[src/rtl/handshake_sender_if.sv]
// Producer / receiver bundle of the handshake sender.
// master is the sender side, slave is the producer/receiver side.
interface handshake_sender_if #(
  parameter int DEPTH = 8
);
  localparam int CW = $clog2(DEPTH) + 1;

  logic          Write;
  logic [15:0]   WriteData;
  logic          Ack;
  logic          Request;
  logic [15:0]   DataOut;
  logic          Full;
  logic          Empty;
  logic [CW-1:0] Count;
  logic          Sent;
  logic          Timeout;
  logic          Error;

  modport master (
    input  Write, WriteData, Ack,
    output Request, DataOut, Full, Empty,
    output Count, Sent, Timeout, Error
  );

  modport slave (
    output Write, WriteData, Ack,
    input  Request, DataOut, Full, Empty,
    input  Count, Sent, Timeout, Error
  );
endinterface

[src/rtl/handshake_sender.sv]
// FIFO-buffered four-phase Request/Ack sender
// with per-attempt timeout and bounded retries.
module handshake_sender #(
  parameter int DEPTH     = 8,
  parameter int TIMEOUT   = 32,
  parameter int MAX_RETRY = 3
) (
  input logic                clk,
  input logic                Reset,
  handshake_sender_if.master bus
);
  localparam int AW = $clog2(DEPTH);
  localparam int CW = $clog2(DEPTH) + 1;
  localparam int TW = $clog2(TIMEOUT);
  localparam int RW = $clog2(MAX_RETRY + 2);

  typedef enum logic [1:0] {
    IDLE,
    REQ,
    RELEASE,
    RETRY
  } state_t;

  state_t        state;
  logic [15:0]   mem [DEPTH];
  logic [AW-1:0] wr_ptr;
  logic [AW-1:0] rd_ptr;
  logic [CW-1:0] count;
  logic [TW-1:0] attempt;
  logic [RW-1:0] retry;
  logic          req_q;
  logic [15:0]   data_q;
  logic          sent_q;
  logic          to_q;
  logic          err_q;
  logic          full;
  logic          empty;
  logic          push;
  logic          pop;

  assign full  = (count == CW'(DEPTH));
  assign empty = (count == '0);
  assign push  = bus.Write && !full;
  assign pop   = (state == IDLE) && !empty;

  assign bus.Request = req_q;
  assign bus.DataOut = data_q;
  assign bus.Full    = full;
  assign bus.Empty   = empty;
  assign bus.Count   = count;
  assign bus.Sent    = sent_q;
  assign bus.Timeout = to_q;
  assign bus.Error   = err_q;

  // Word storage; contents are don't-care until written.
  always_ff @(posedge clk) begin
    if (push) begin
      mem[wr_ptr] <= bus.WriteData;
    end
  end

  // FIFO pointers and occupancy; the in-flight word is not counted.
  always_ff @(posedge clk or posedge Reset) begin
    if (Reset) begin
      wr_ptr <= '0;
      rd_ptr <= '0;
      count  <= '0;
    end else begin
      if (push) begin
        wr_ptr <= wr_ptr + AW'(1);
      end
      if (pop) begin
        rd_ptr <= rd_ptr + AW'(1);
      end
      count <= count + CW'(push) - CW'(pop);
    end
  end

  // Transfer FSM with registered handshake outputs and status pulses.
  always_ff @(posedge clk or posedge Reset) begin
    if (Reset) begin
      state   <= IDLE;
      req_q   <= 1'b0;
      data_q  <= '0;
      sent_q  <= 1'b0;
      to_q    <= 1'b0;
      err_q   <= 1'b0;
      attempt <= '0;
      retry   <= '0;
    end else begin
      sent_q <= 1'b0;
      to_q   <= 1'b0;
      if (bus.Write && full) begin
        err_q <= 1'b1;
      end
      unique case (state)
        IDLE: begin
          if (!empty) begin
            data_q  <= mem[rd_ptr];
            req_q   <= 1'b1;
            attempt <= '0;
            state   <= REQ;
          end
        end
        REQ: begin
          if (bus.Ack) begin
            req_q  <= 1'b0;
            sent_q <= 1'b1;
            retry  <= '0;
            state  <= RELEASE;
          end else if (attempt == TW'(TIMEOUT - 1)) begin
            req_q <= 1'b0;
            to_q  <= 1'b1;
            state <= RETRY;
          end else begin
            attempt <= attempt + TW'(1);
          end
        end
        RETRY: begin
          if (retry < RW'(MAX_RETRY)) begin
            retry   <= retry + RW'(1);
            req_q   <= 1'b1;
            attempt <= '0;
            state   <= REQ;
          end else begin
            err_q <= 1'b1;
            retry <= '0;
            state <= IDLE;
          end
        end
        RELEASE: begin
          if (!bus.Ack) begin
            state <= IDLE;
          end
        end
        default: begin
          state <= IDLE;
        end
      endcase
    end
  end
endmodule

[src/flat_wrapper.sv]
// flat-port wrapper written by rule: the top's interface ports become plain ports
module handshake_sender_flat 
#(
  parameter int DEPTH     = 8,
  parameter int TIMEOUT   = 32,
  parameter int MAX_RETRY = 3
)
  (clk, Reset, bus_Write, bus_WriteData, bus_Ack, bus_Request, bus_DataOut, bus_Full, bus_Empty, bus_Count, bus_Sent, bus_Timeout, bus_Error);
  handshake_sender_if #(.DEPTH(DEPTH)) bus_i ();
  input logic clk;
  input logic Reset;
  input wire logic [$bits(bus_i.Write)-1:0] bus_Write;
  input wire logic [$bits(bus_i.WriteData)-1:0] bus_WriteData;
  input wire logic [$bits(bus_i.Ack)-1:0] bus_Ack;
  output wire logic [$bits(bus_i.Request)-1:0] bus_Request;
  output wire logic [$bits(bus_i.DataOut)-1:0] bus_DataOut;
  output wire logic [$bits(bus_i.Full)-1:0] bus_Full;
  output wire logic [$bits(bus_i.Empty)-1:0] bus_Empty;
  output wire logic [$bits(bus_i.Count)-1:0] bus_Count;
  output wire logic [$bits(bus_i.Sent)-1:0] bus_Sent;
  output wire logic [$bits(bus_i.Timeout)-1:0] bus_Timeout;
  output wire logic [$bits(bus_i.Error)-1:0] bus_Error;
  assign bus_i.Write = bus_Write;
  assign bus_i.WriteData = bus_WriteData;
  assign bus_i.Ack = bus_Ack;
  assign bus_Request = bus_i.Request;
  assign bus_DataOut = bus_i.DataOut;
  assign bus_Full = bus_i.Full;
  assign bus_Empty = bus_i.Empty;
  assign bus_Count = bus_i.Count;
  assign bus_Sent = bus_i.Sent;
  assign bus_Timeout = bus_i.Timeout;
  assign bus_Error = bus_i.Error;
  handshake_sender #(.DEPTH(DEPTH), .TIMEOUT(TIMEOUT), .MAX_RETRY(MAX_RETRY)) u_core (.clk(clk), .Reset(Reset), .bus(bus_i));
endmodule
[config.mk]
export PLATFORM = asap7
export DESIGN_NAME = handshake_sender_flat
export DESIGN_NICKNAME = d
export VERILOG_FILES = /design/src/rtl/handshake_sender_if.sv /design/src/rtl/handshake_sender.sv /design/src/flat_wrapper.sv
export SDC_FILE = /design/constraint.sdc
export NUM_CORES = 1
export LEC_CHECK = 0
export BUFFER_PORTS_ARGS = -buffer_cell BUFx2_ASAP7_75t_R
export CAP_MARGIN = 20
export CORE_UTILIZATION = 57
export CORNER = BC
export CTS_BUF_LIST = BUFx8_ASAP7_75t_R
export CTS_CLUSTER_DIAMETER = 30
export DETAILED_ROUTE_END_ITERATION = 8
export PLACE_DENSITY_LB_ADDON = 0.05
export SETUP_SLACK_MARGIN = 2.0
export SLEW_MARGIN = 10
export SYNTH_ARGS = -nofsm -noshare
export SYNTH_HDL_FRONTEND = slang
export SYNTH_SLANG_ARGS = --single-unit
[constraint.sdc]
# times in ps, capacitances in fF
create_clock -name clk -period 230 [get_ports clk]
set_input_delay 11.5 -clock clk [delete_from_list [all_inputs] [get_ports clk]]
set_output_delay 11.5 -clock clk [all_outputs]
set_load 1 [all_outputs]
==> run summary, run 1 <==
Seq/Total Area, Yosys -> 0.436
Library cells used by synthesis -> 39
First-pass GRT wire length -> 4000 µm
Min cycle time layout -> 214 ps
Top cells by area, synth -> DFFHQNx1 (31%), DFFASRHQNx1 (12%), AO21x1 (8.7%)
N_diodes -> 0
#FFs+latches synth -> 167
Via count -> 8580
Seq pwr share -> 0.367
GRT Overall Usage -> 0.118
F_max -> 4.67 GHz
Number of iterations in the first detailed-routing pass -> 4
Switching part of the total -> 0.371
Core ar. -> 206 µm²
Critical path startpoint -> u_core.bus.Count[2]
Most used cell, CP -> XNOR2x2
Synth top area share -> 0.312
Number of max-cap violations -> 0
Hpwl dp -> 1690 µm
Iteration-0 DRC Markers -> 272
Residual DRC -> 0
Final Max Tran Viols -> 0
Power share of the clock group -> 0.134
DIE WIDTH -> 16.5 µm
Root Buffer Master -> BUFx8
Outcome -> finished, final reports clean
Slowest-stage cell, CP -> DFFASRHQNx1
Syn-to-layout area delta -> 10.4%
R2r worst-path depth -> 7
Nets -> 1053
Vias in the first global route -> 7889
TritonCTS clock tree -> done
Commonest non-fill, non-tap cell in the layout -> INVx1
Routed vias/inst -> 7.45
CP Class -> reg2reg
Leak Pwr -> 75.8 nW
CP required -> 266 ps
Internal power -> 0.00390 W
Peak supply drop -> 0.0113 V
Psw -> 0.00230 W
Most frequent cells in the layout -> INVx1 (162), DFFHQNx1 (128), AO21x1 (119)
Pwr dens -> 47000 nW/µm²
Max FO, Critical Path -> 6
Final worst slack -> 16.0 ps
Worst path arrival time -> 250 ps
Wire per inst -> 2.23 µm
Fraction of registers with async set/reset -> 0.234
Hold depth -> 4
Setup bufs post-CTS -> 0
RD Place Congestion -> 0.573
Setup-failing EPs final -> 0
Syn Inst Count -> 937
Critical Path End Type -> register
Clock skew -> 3.94 ps
Pin count of the biggest net entering global routing -> 132
Final hold viol count -> 0
Mean Syn Cell Area -> 0.128 µm²
Total gr overflow -> 0
Drt total wl -> 2570 µm
Initial Utilization -> 0.579
I/O Buffers -> 45
Slowest stage delay, CP -> 57 ps
IO Count -> 46
Die area -> 272 µm²
Reg-to-reg slack, setup -> 16 ps
Crit path launch type -> register
Post-synthesis cell area -> 120 µm²
Combinational Power Share -> 0.499
Critical path, cell by cell -> AND4x1 > BUFx3 > NOR2x2 > AND2x2 > FAx1 > XNOR2x2 > XNOR2x2
End of the critical path -> u_core.bus.Count[2]
Final cycle utilization of the critical path -> 0.930
Worst Tran Pin Value -> 127 ps
RSZ-0062 raised after global routing -> false
Clk slew on worst S/H paths -> 14 ps
FF-to-FF End -> u_core.bus.Count[2]
Row cnt -> 53
Fillers -> 1106
Die H -> 16.5 µm
H-tree depth -> 4
Clock latency on the worst-skew pair -> 49 ps
CTS Buf Count -> 17
Power consumption -> 0.00620 W
Area leader, netlist -> DFFHQNx1
Pre-CTS setup slack -> 18.8 ps
Clock buffer depth -> 2
Hold crit path type -> in2reg
Cts repair resizes -> 0
DRT antenna net count -> 0
CTS sink count -> 167
Share of cells above drive strength 1 -> 0.273
YS warnings -> 1
Critical R2R Launch -> u_core.bus.Count[2]
Top FF cell, synth -> DFFHQNx1
Slew HR -> 0.603
==> stage by stage <==
step | std cells | TNS [ps] | instance area [µm²] | utilization | hold WS (ps)
finish | 1151 | 0 | 132 | 0.639 | 3.01
global placement | 1097 | 0 | 126 | 0.609 | 31.6
floorplan | 975 | -4.51 | 121 | - | 13.3
detailed placement | 1097 | 0 | 126 | 0.609 | 30.9
global route | 1151 | 0 | 132 | 0.639 | 0.777
CTS | 1151 | 0 | 132 | 0.639 | 0.276
==> logic make-up after synthesis <==
group / Yosys count / share of synthesized area
adders and majority gates: 1 / 0.00171
DFF: 167 / 0.436
AOI/OAI and AO/OA: 238 / 0.219
other: 1 / 0.000366
xor gates and xnor gates: 7 / 0.00952
buffers and inverters: 232 / 0.109
and+or+nand+nor: 291 / 0.225
==> worst min path at each step <==
stage	to	slack (ps)	start
floorplan	u_core.bus.Sent	13	bus_Ack
global placement	u_core.bus.Sent	32	bus_Ack
detailed placement	u_core.bus.Sent	31	bus_Ack
CTS	u_core.mem[5][12]	0.3	bus_WriteData[12]
global route	u_core.mem[5][12]	0.8	bus_WriteData[12]
finish	u_core.mem[5][12]	3	bus_WriteData[12]
==> power by group through the flow <==
stage | Clock [W] | Sequential [W] | Combinational [W]
2_1_floorplan | 0 | 0.00229 | 0.00268
3_3_place_gp | 0 | 0.00231 | 0.00301
3_5_place_dp | 0 | 0.00231 | 0.00305
4_1_cts | 0.000835 | 0.00228 | 0.00307
5_1_grt | 0.000864 | 0.00230 | 0.00322
6_report | 0.000831 | 0.00227 | 0.00309
==> synth_stat cells (17+ instances only) <==
cell type / instances
DFFASRHQNx1: 39
BUFx2: 46
OA211x2: 68
OR3x1: 36
DFFHQNx1: 128
AND3x1: 102
INVx1: 162
NAND2x1: 73
AO21x1: 119
AND4x1: 21
BUFx3: 17
OA21x2: 20
==> critical path, delay by kind of cell, from the launching register on <==
kind / cells / cell delay (ps)
XOR/XNOR: 2 / 49
adder cells (fa/ha/maj): 1 / 19
AND/OR/NAND/NOR: 3 / 57
flip-flops: 1 / 57
buffers and inverters: 1 / 18
==> layout make-up <==
cell class / instances / area [µm²] / share of cell area
multi-input combinational: 537 / 54.4 / 0.412
clock inverter: 14 / 1.43 / 0.0108
clock buffer: 18 / 3.15 / 0.0239
inverter: 163 / 7.14 / 0.0542
tie: 39 / 1.71 / 0.0129
timing repair buffer: 107 / 8.91 / 0.0675
sequential: 167 / 52.1 / 0.395
tap: 106 / 3.09 / 0.0234
==> sequential cells by signal, summed over array words and instances (netlist names) <==
signal,count
u_core.attempt,5
u_core.bus.Count,4
u_core.bus.DataOut,16
u_core.bus.Error,1
u_core.bus.Request,1
u_core.bus.Sent,1
u_core.bus.Timeout,1
u_core.mem,128
u_core.rd_ptr,3
u_core.retry,2
u_core.state,2
u_core.wr_ptr,3
==> repair_timing <==
action | 4_1_cts | 5_1_grt
hold buffers | 22 | 0
setup endpoints to repair | 0 | 0
hold endpoints to repair | 152 | 0
==> per-layer routing <==
layer	global-route usage	up-vias	routed length (µm)	part of all wire
M7	0	-	0	0
M6	0	0	0	0
M5	0.0275	0	57	0.022
M4	0.0271	50	255	0.099
M3	0.241	529	1270	0.50
M2	0.278	4716	979	0.38
M1	-	3285	-	-
No activity file was read; power rests on OpenSTA's default activity.
==> run 2: changes to the inputs <==
- REMOVE_ABC_BUFFERS: default -> 1
==> run 2 against run 1 <==
Effect of this change:
- worst setup slack got worse by 1.2 ps
- clock-buffer cell count unchanged
- cell area increased by 0.15%
- sequential cell count unchanged
- cell count grew 0.52%
- power barely moved
- maximum frequency decreased by 0.55%
- clock power decreased by 3.2%
==> run summary, run 2 (synthesized netlist as in run 1, its figures left out) <==
Outcome -> finished, final reports clean
I/O Buffers -> 45 (unchanged)
Die H -> 16.5 µm (unchanged)
Clock buffer depth -> 2 (unchanged)
Worst Tran Pin Value -> 122 ps (-5.36 ps)
Hpwl dp -> 1650 µm (-1.9%)
Pre-CTS setup slack -> 22.7 ps (+3.91 ps)
Clk slew on worst S/H paths -> 15 ps (about the same)
RSZ-0062 raised after global routing -> false
GRT Overall Usage -> 0.118 (+0.000325)
WHS -> 2.60 ps (-0.419 ps)
Min cycle time layout -> 215 ps (+1.18 ps)
First-pass GRT wire length -> 4030 µm (+0.68%)
Setup-failing EPs final -> 0 (unchanged)
Critical R2R Launch -> u_core.bus.Count[2]
F_max -> 4.65 GHz (-0.55%)
Nets -> 1059 (+0.57%)
Routed vias/inst -> 7.54 (+1.2%)
Final std cells w/o fill -> 1157 (+0.52%)
Row cnt -> 53 (unchanged)
Peak supply drop -> 0.0111 V (-1.6%)
DRT antenna net count -> 0 (unchanged)
Pin count of the biggest net entering global routing -> 40 (-70%)
Fillers -> 1108 (+0.18%)
Root Buffer Master -> BUFx8
Final worst slack -> 14.8 ps (-1.18 ps)
Iteration-0 DRC Markers -> 203 (-25%)
Final Max Tran Viols -> 0 (unchanged)
Crit path launch type -> register
RD Place Congestion -> 0.551 (-3.9%)
Core ar. -> 206 µm² (unchanged)
CTS Buf Count -> 17 (unchanged)
CP required -> 270 ps (+4 ps)
Number of iterations in the first detailed-routing pass -> 4 (unchanged)
Max reg flops -> 128 (unchanged)
R2r worst-path depth -> 6 (-1)
Share of cells above drive strength 1 -> 0.275 (+0.00225)
Worst path arrival time -> 255 ps (+5 ps)
Drt total wl -> 2600 µm (+1.3%)
Pwr dens -> 46900 nW/µm² (-0.17%)
Leak Pwr -> 76.0 nW (+0.38%)
Cell Count Post-Placement -> 1103 (+0.55%)
Vias in the first global route -> 7893 (+0.051%)
IO Count -> 46 (unchanged)
Number of max-cap violations -> 0 (unchanged)
Wire per inst -> 2.25 µm (+0.76%)
FF-to-FF End -> u_core.mem[6][7]
CTS sink count -> 167 (unchanged)
Commonest non-fill, non-tap cell in the layout -> INVx1
Reg-to-reg slack, setup -> 15 ps (about the same)
Critical Path End Type -> register
Die area -> 272 µm² (unchanged)
Final cycle utilization of the critical path -> 0.936 (+0.00515)
Top reg by flops -> u_core.mem
Final hold viol count -> 0 (unchanged)
Via count -> 8727 (+1.7%)
Setup bufs post-CTS -> 0 (unchanged)
TritonCTS clock tree -> done
Clock latency on the worst-skew pair -> 49 ps (about the same)
Residual DRC -> 0 (unchanged)
Initial Utilization -> 0.579 (unchanged)
Slew HR -> 0.620 (+0.0167)
Total gr overflow -> 0 (unchanged)
DIE WIDTH -> 16.5 µm (unchanged)
CP Class -> reg2reg
Clock skew -> 3.96 ps (+0.0178 ps)
Hold crit path type -> in2async
N_diodes -> 0 (unchanged)
Max FO, Critical Path -> 19 (+13)
Most frequent cells in the layout -> INVx1 (164), DFFHQNx1 (128), AO21x1 (119)
Syn-to-layout area delta -> 10.6%
H-tree depth -> 4 (unchanged)
-- run 2: changes by cell type in the layout (fill, tap and decap cells not counted) --
cell and delta:
INVx6 -2, INVx5 +2, INVx3 +2, INVx4 -3, BUFx6f +7, INVx1 +2, BUFx24 -1, CKINVDCx5p33 -1
-- run 2: report_power, final --
part,switching (W),internal [W]
combinational,0.00160,0.00152
sequential,0.000280,0.00200
clock,0.000421,0.000383
total,0.00230,0.00390
-- run 2: final cells by class --
type | instances | area, µm² | share of cell area
Inverter | 163 | 7.14 | 0.0541
Multi-Input combinational cell | 537 | 54.4 | 0.412
Tie cell | 39 | 1.71 | 0.0129
Tap cell | 106 | 3.09 | 0.0234
Clock inverter | 14 | 1.05 | 0.00795
Sequential cell | 167 | 52.1 | 0.394
Timing Repair Buffer | 113 | 9.49 | 0.0718
Clock buffer | 18 | 3.15 | 0.0238
-- run 2: critical path, stage by stage, from the launching register on --
cell and delay, ps:
DFFASRHQNx1 46, BUFx3 21, NAND3x1 16, OA211x2 46
BUFx6f 29, AND3x1 21, AO21x1 12
-- run 2: timing repair --
item,CTS,global route
resized for setup,0,0
hold buffers,22,0
hold endpoints to repair,153,0
-- run 2: through the flow --
step | TNS (ps) | util | power, W | instance area (µm²)
final | 0 | 0.640 | 0.00620 | 132
after global routing | 0 | 0.640 | 0.00637 | 132
after CTS | 0 | 0.640 | 0.00618 | 132
after detailed placement | 0 | 0.612 | 0.00539 | 126
after global placement | 0 | 0.612 | 0.00535 | 126
after floorplan | -7039 | - | 0.00471 | 115
-- run 2: worst max path at each step --
stage,start,end,slack [ps],cells past startpoint
after floorplan,u_core.rd_ptr[0],u_core.rd_ptr[2],-206,2
final,u_core.bus.Count[2],u_core.mem[6][7],15,6
after global routing,u_core.bus.Count[2],u_core.mem[4][1],12,6
after global placement,u_core.bus.Count[2],u_core.mem[4][7],25,6
after CTS,u_core.bus.Count[1],u_core.bus.Count[2],22,7
after detailed placement,u_core.bus.Count[1],u_core.bus.Count[2],23,7
-- run 2: metal layers --
metal | wire, µm | GRT usage
M3 | 1300 | 0.245
M7 | 0 | 0
M6 | 0 | 0
M4 | 287 | 0.0244
M2 | 969 | 0.282
M5 | 41 | 0.0214
==> run 3: changes to the inputs <==
- CELL_PAD_IN_SITES_DETAIL_PLACEMENT: default -> 0
- CELL_PAD_IN_SITES_GLOBAL_PLACEMENT: default -> 1
- CORE_UTILIZATION: 57 -> 46
==> run 3 against run 2 <==
Effect of this change:
- register-to-register slack got worse by 5 ps
- sequential cell count stayed put
- combinational power about the same
- first-iteration DRC count is 12% lower
- clock skew increased by 0.54 ps
- clock-buffer cell count unchanged
- cell area up 0.82%
- highest routed layer unchanged
- utilization shrank 12 points
- clock power increased by 4.2%
==> run summary, run 3 (synthesized netlist as in run 1, its figures left out) <==
Number of max-cap violations -> 0 (unchanged)
Final std cells w/o fill -> 1172 (+1.3%)
Root Buffer Master -> BUFx8
Setup bufs post-CTS -> 0 (unchanged)
FF-to-FF End -> u_core.bus.Count[2]
Peak supply drop -> 0.0138 V (+24%)
WL M2 -> 1130 µm (+16%)
Clk slew on worst S/H paths -> 18 ps (+3 ps)
Outcome -> finished, final reports clean
R2r worst-path depth -> 7 (+1)
Final Max Tran Viols -> 0 (unchanged)
Worst path arrival time -> 255 ps (about the same)
Vias in the first global route -> 7918 (+0.32%)
H-tree depth -> 4 (unchanged)
Top reg by flops -> u_core.mem
DRT antenna net count -> 0 (unchanged)
Power consumption -> 0.00621 W (+0.23%)
Clock latency on the worst-skew pair -> 51 ps (+2 ps)
Via count -> 8639 (-1.0%)
RD Place Congestion -> 0.552 (+0.27%)
Pwr dens -> 46600 nW/µm² (-0.58%)
GRT Overall Usage -> 0.102 (-0.0161)
Slowest stage delay, CP -> 54 ps (+8 ps)
Hold crit path type -> in2reg
Min cycle time layout -> 220 ps (+4.87 ps)
Switching part of the total -> 0.373 (+0.00206)
Cell Count Post-Placement -> 1116 (+1.2%)
Critical Path End Type -> register
RSZ-0062 raised after global routing -> false
Crit path launch type -> register
Commonest non-fill, non-tap cell in the layout -> INVx1
Row cnt -> 59 (+11%)
Reg-to-reg slack, setup -> 10 ps (-5 ps)
N_diodes -> 0 (unchanged)
Max FO, Critical Path -> 6 (-13)
Combinational Power Share -> 0.498 (-0.005)
Total gr overflow -> 0 (unchanged)
CP Class -> reg2reg
Hpwl dp -> 1720 µm (+3.8%)
Die H -> 18.1 µm (+9.9%)
Critical path, cell by cell -> NAND2x1 > OR2x2 > OA21x2 > OR2x2 > FAx1 > XNOR2x2 > XNOR2x2
M3 WL post-DR -> 1350 µm (+3.7%)
Nets -> 1062 (+0.28%)
Clock skew -> 4.49 ps (+0.537 ps)
CTS sink count -> 167 (unchanged)
Final Util -> 0.520 (-0.121)
WHS -> 0.703 ps (-1.89 ps)
I/O Buffers -> 45 (unchanged)
Psw -> 0.00232 W (+0.79%)
IO Count -> 46 (unchanged)
Max reg flops -> 128 (unchanged)
Power share of the clock group -> 0.135 (+0.005)
Worst Tran Pin Value -> 129 ps (+7.53 ps)
Slowest-stage cell, CP -> DFFASRHQNx1
Clock buffer depth -> 2 (unchanged)
Pin count of the biggest net entering global routing -> 35 (-13%)
Most frequent cells in the layout -> INVx1 (164), DFFHQNx1 (128), AO21x1 (119)
DIE WIDTH -> 18.1 µm (+9.9%)
CTS Buf Count -> 17 (unchanged)
Routed vias/inst -> 7.37 (-2.3%)
Max Used Layer -> M5
Hold_sp -> bus_WriteData[3]
Die area -> 328 µm² (+21%)
Final hold viol count -> 0 (unchanged)
Drt total wl -> 2710 µm (+4.2%)
Critical R2R Launch -> u_core.state[0]
Iteration-0 DRC Markers -> 179 (-12%)
Internal power -> 0.00389 W (about the same)
Seq pwr share -> 0.367 (about the same)
CP required -> 265 ps (-5 ps)
Core ar. -> 256 µm² (+24%)
Share of cells above drive strength 1 -> 0.277 (+0.00206)
F_max -> 4.54 GHz (-2.2%)
Leak Pwr -> 76.1 nW (about the same)
Total negative slack -> 0 ps (unchanged)
Syn-to-layout area delta -> 11.5%
Final cycle utilization of the critical path -> 0.957 (+0.0212)
Wire per inst -> 2.31 µm (+2.9%)
Wire length on M4 -> 204 µm (-29%)
Setup-failing EPs final -> 0 (unchanged)
TritonCTS clock tree -> done
Hold depth -> 4
Fillers -> 1400 (+26%)
First-pass GRT wire length -> 4190 µm (+4.1%)
Initial Utilization -> 0.466 (-0.113)
Cts repair resizes -> 0 (unchanged)
Number of iterations in the first detailed-routing pass -> 3 (-1)
Worst Hold End -> u_core.mem[0][3]
Residual DRC -> 0 (unchanged)
Slew HR -> 0.596 (-0.0235)
==> run 3: metrics by stage <==
stage / setup slack, ps / cell area, µm²
detailed placement: 12.6 / 126
finish: 9.95 / 133
floorplan: -206 / 115
CTS: 9.63 / 133
global placement: 16.4 / 126
global route: 3.15 / 133
==> run 3: worst max path at each step <==
stage | start | to | slack (ps) | depth (start not counted)
after floorplan | u_core.rd_ptr[0] | u_core.rd_ptr[2] | -206 | 2
after global placement | u_core.state[0] | u_core.bus.Count[2] | 16 | 7
after detailed placement | u_core.state[0] | u_core.bus.Count[2] | 13 | 7
after CTS | u_core.state[0] | u_core.bus.Count[2] | 10 | 7
after global routing | u_core.state[0] | u_core.bus.Count[2] | 3 | 7
final | u_core.state[0] | u_core.bus.Count[2] | 10 | 7
==> run 3: worst max-delay path, delay by kind of cell (launching register included) <==
family	cells	cell delay, ps
AO/OA/AOI/OAI	1	19
AND/OR/NAND/NOR	3	66
adder cells (fa/ha/maj)	1	18
flip-flops	1	54
XOR/XNOR	2	49
==> run 3: what timing repair did <==
action                     in CTS  in global routing
setup endpoints to repair       0                  0
hold endpoints to repair      125                  1
hold buffers                   23                  1
==> run 3: layer usage <==
| metal | GRT usage | up-vias |
|---|---|---|
| M1 | - | 3302 |
| M2 | 0.244 | 4878 |
| M3 | 0.212 | 420 |
| M4 | 0.0229 | 39 |
| M5 | 0.0163 | 0 |
| M6 | 0 | 0 |
| M7 | 0 | - |
==> run 3: cell type report <==
type	instances	area (µm²)	area share
inverter	163	7.14	0.0536
multi-input combinational	537	54.4	0.408
clock inverter	14	1.84	0.0138
tap	118	3.44	0.0258
sequential	167	52.1	0.391
clock buffer	18	3.15	0.0236
tie	39	1.71	0.0128
timing repair buffer	116	9.43	0.0708
==> run 3: power groups by stage <==
stage / sequential [W] / combinational [W] / clock [W]
3_5_place_dp: 0.00232 / 0.00308 / 0
2_1_floorplan: 0.00246 / 0.00225 / 0
4_1_cts: 0.00228 / 0.00310 / 0.000842
5_1_grt: 0.00230 / 0.00324 / 0.000876
3_3_place_gp: 0.00231 / 0.00305 / 0
6_report: 0.00228 / 0.00310 / 0.000838
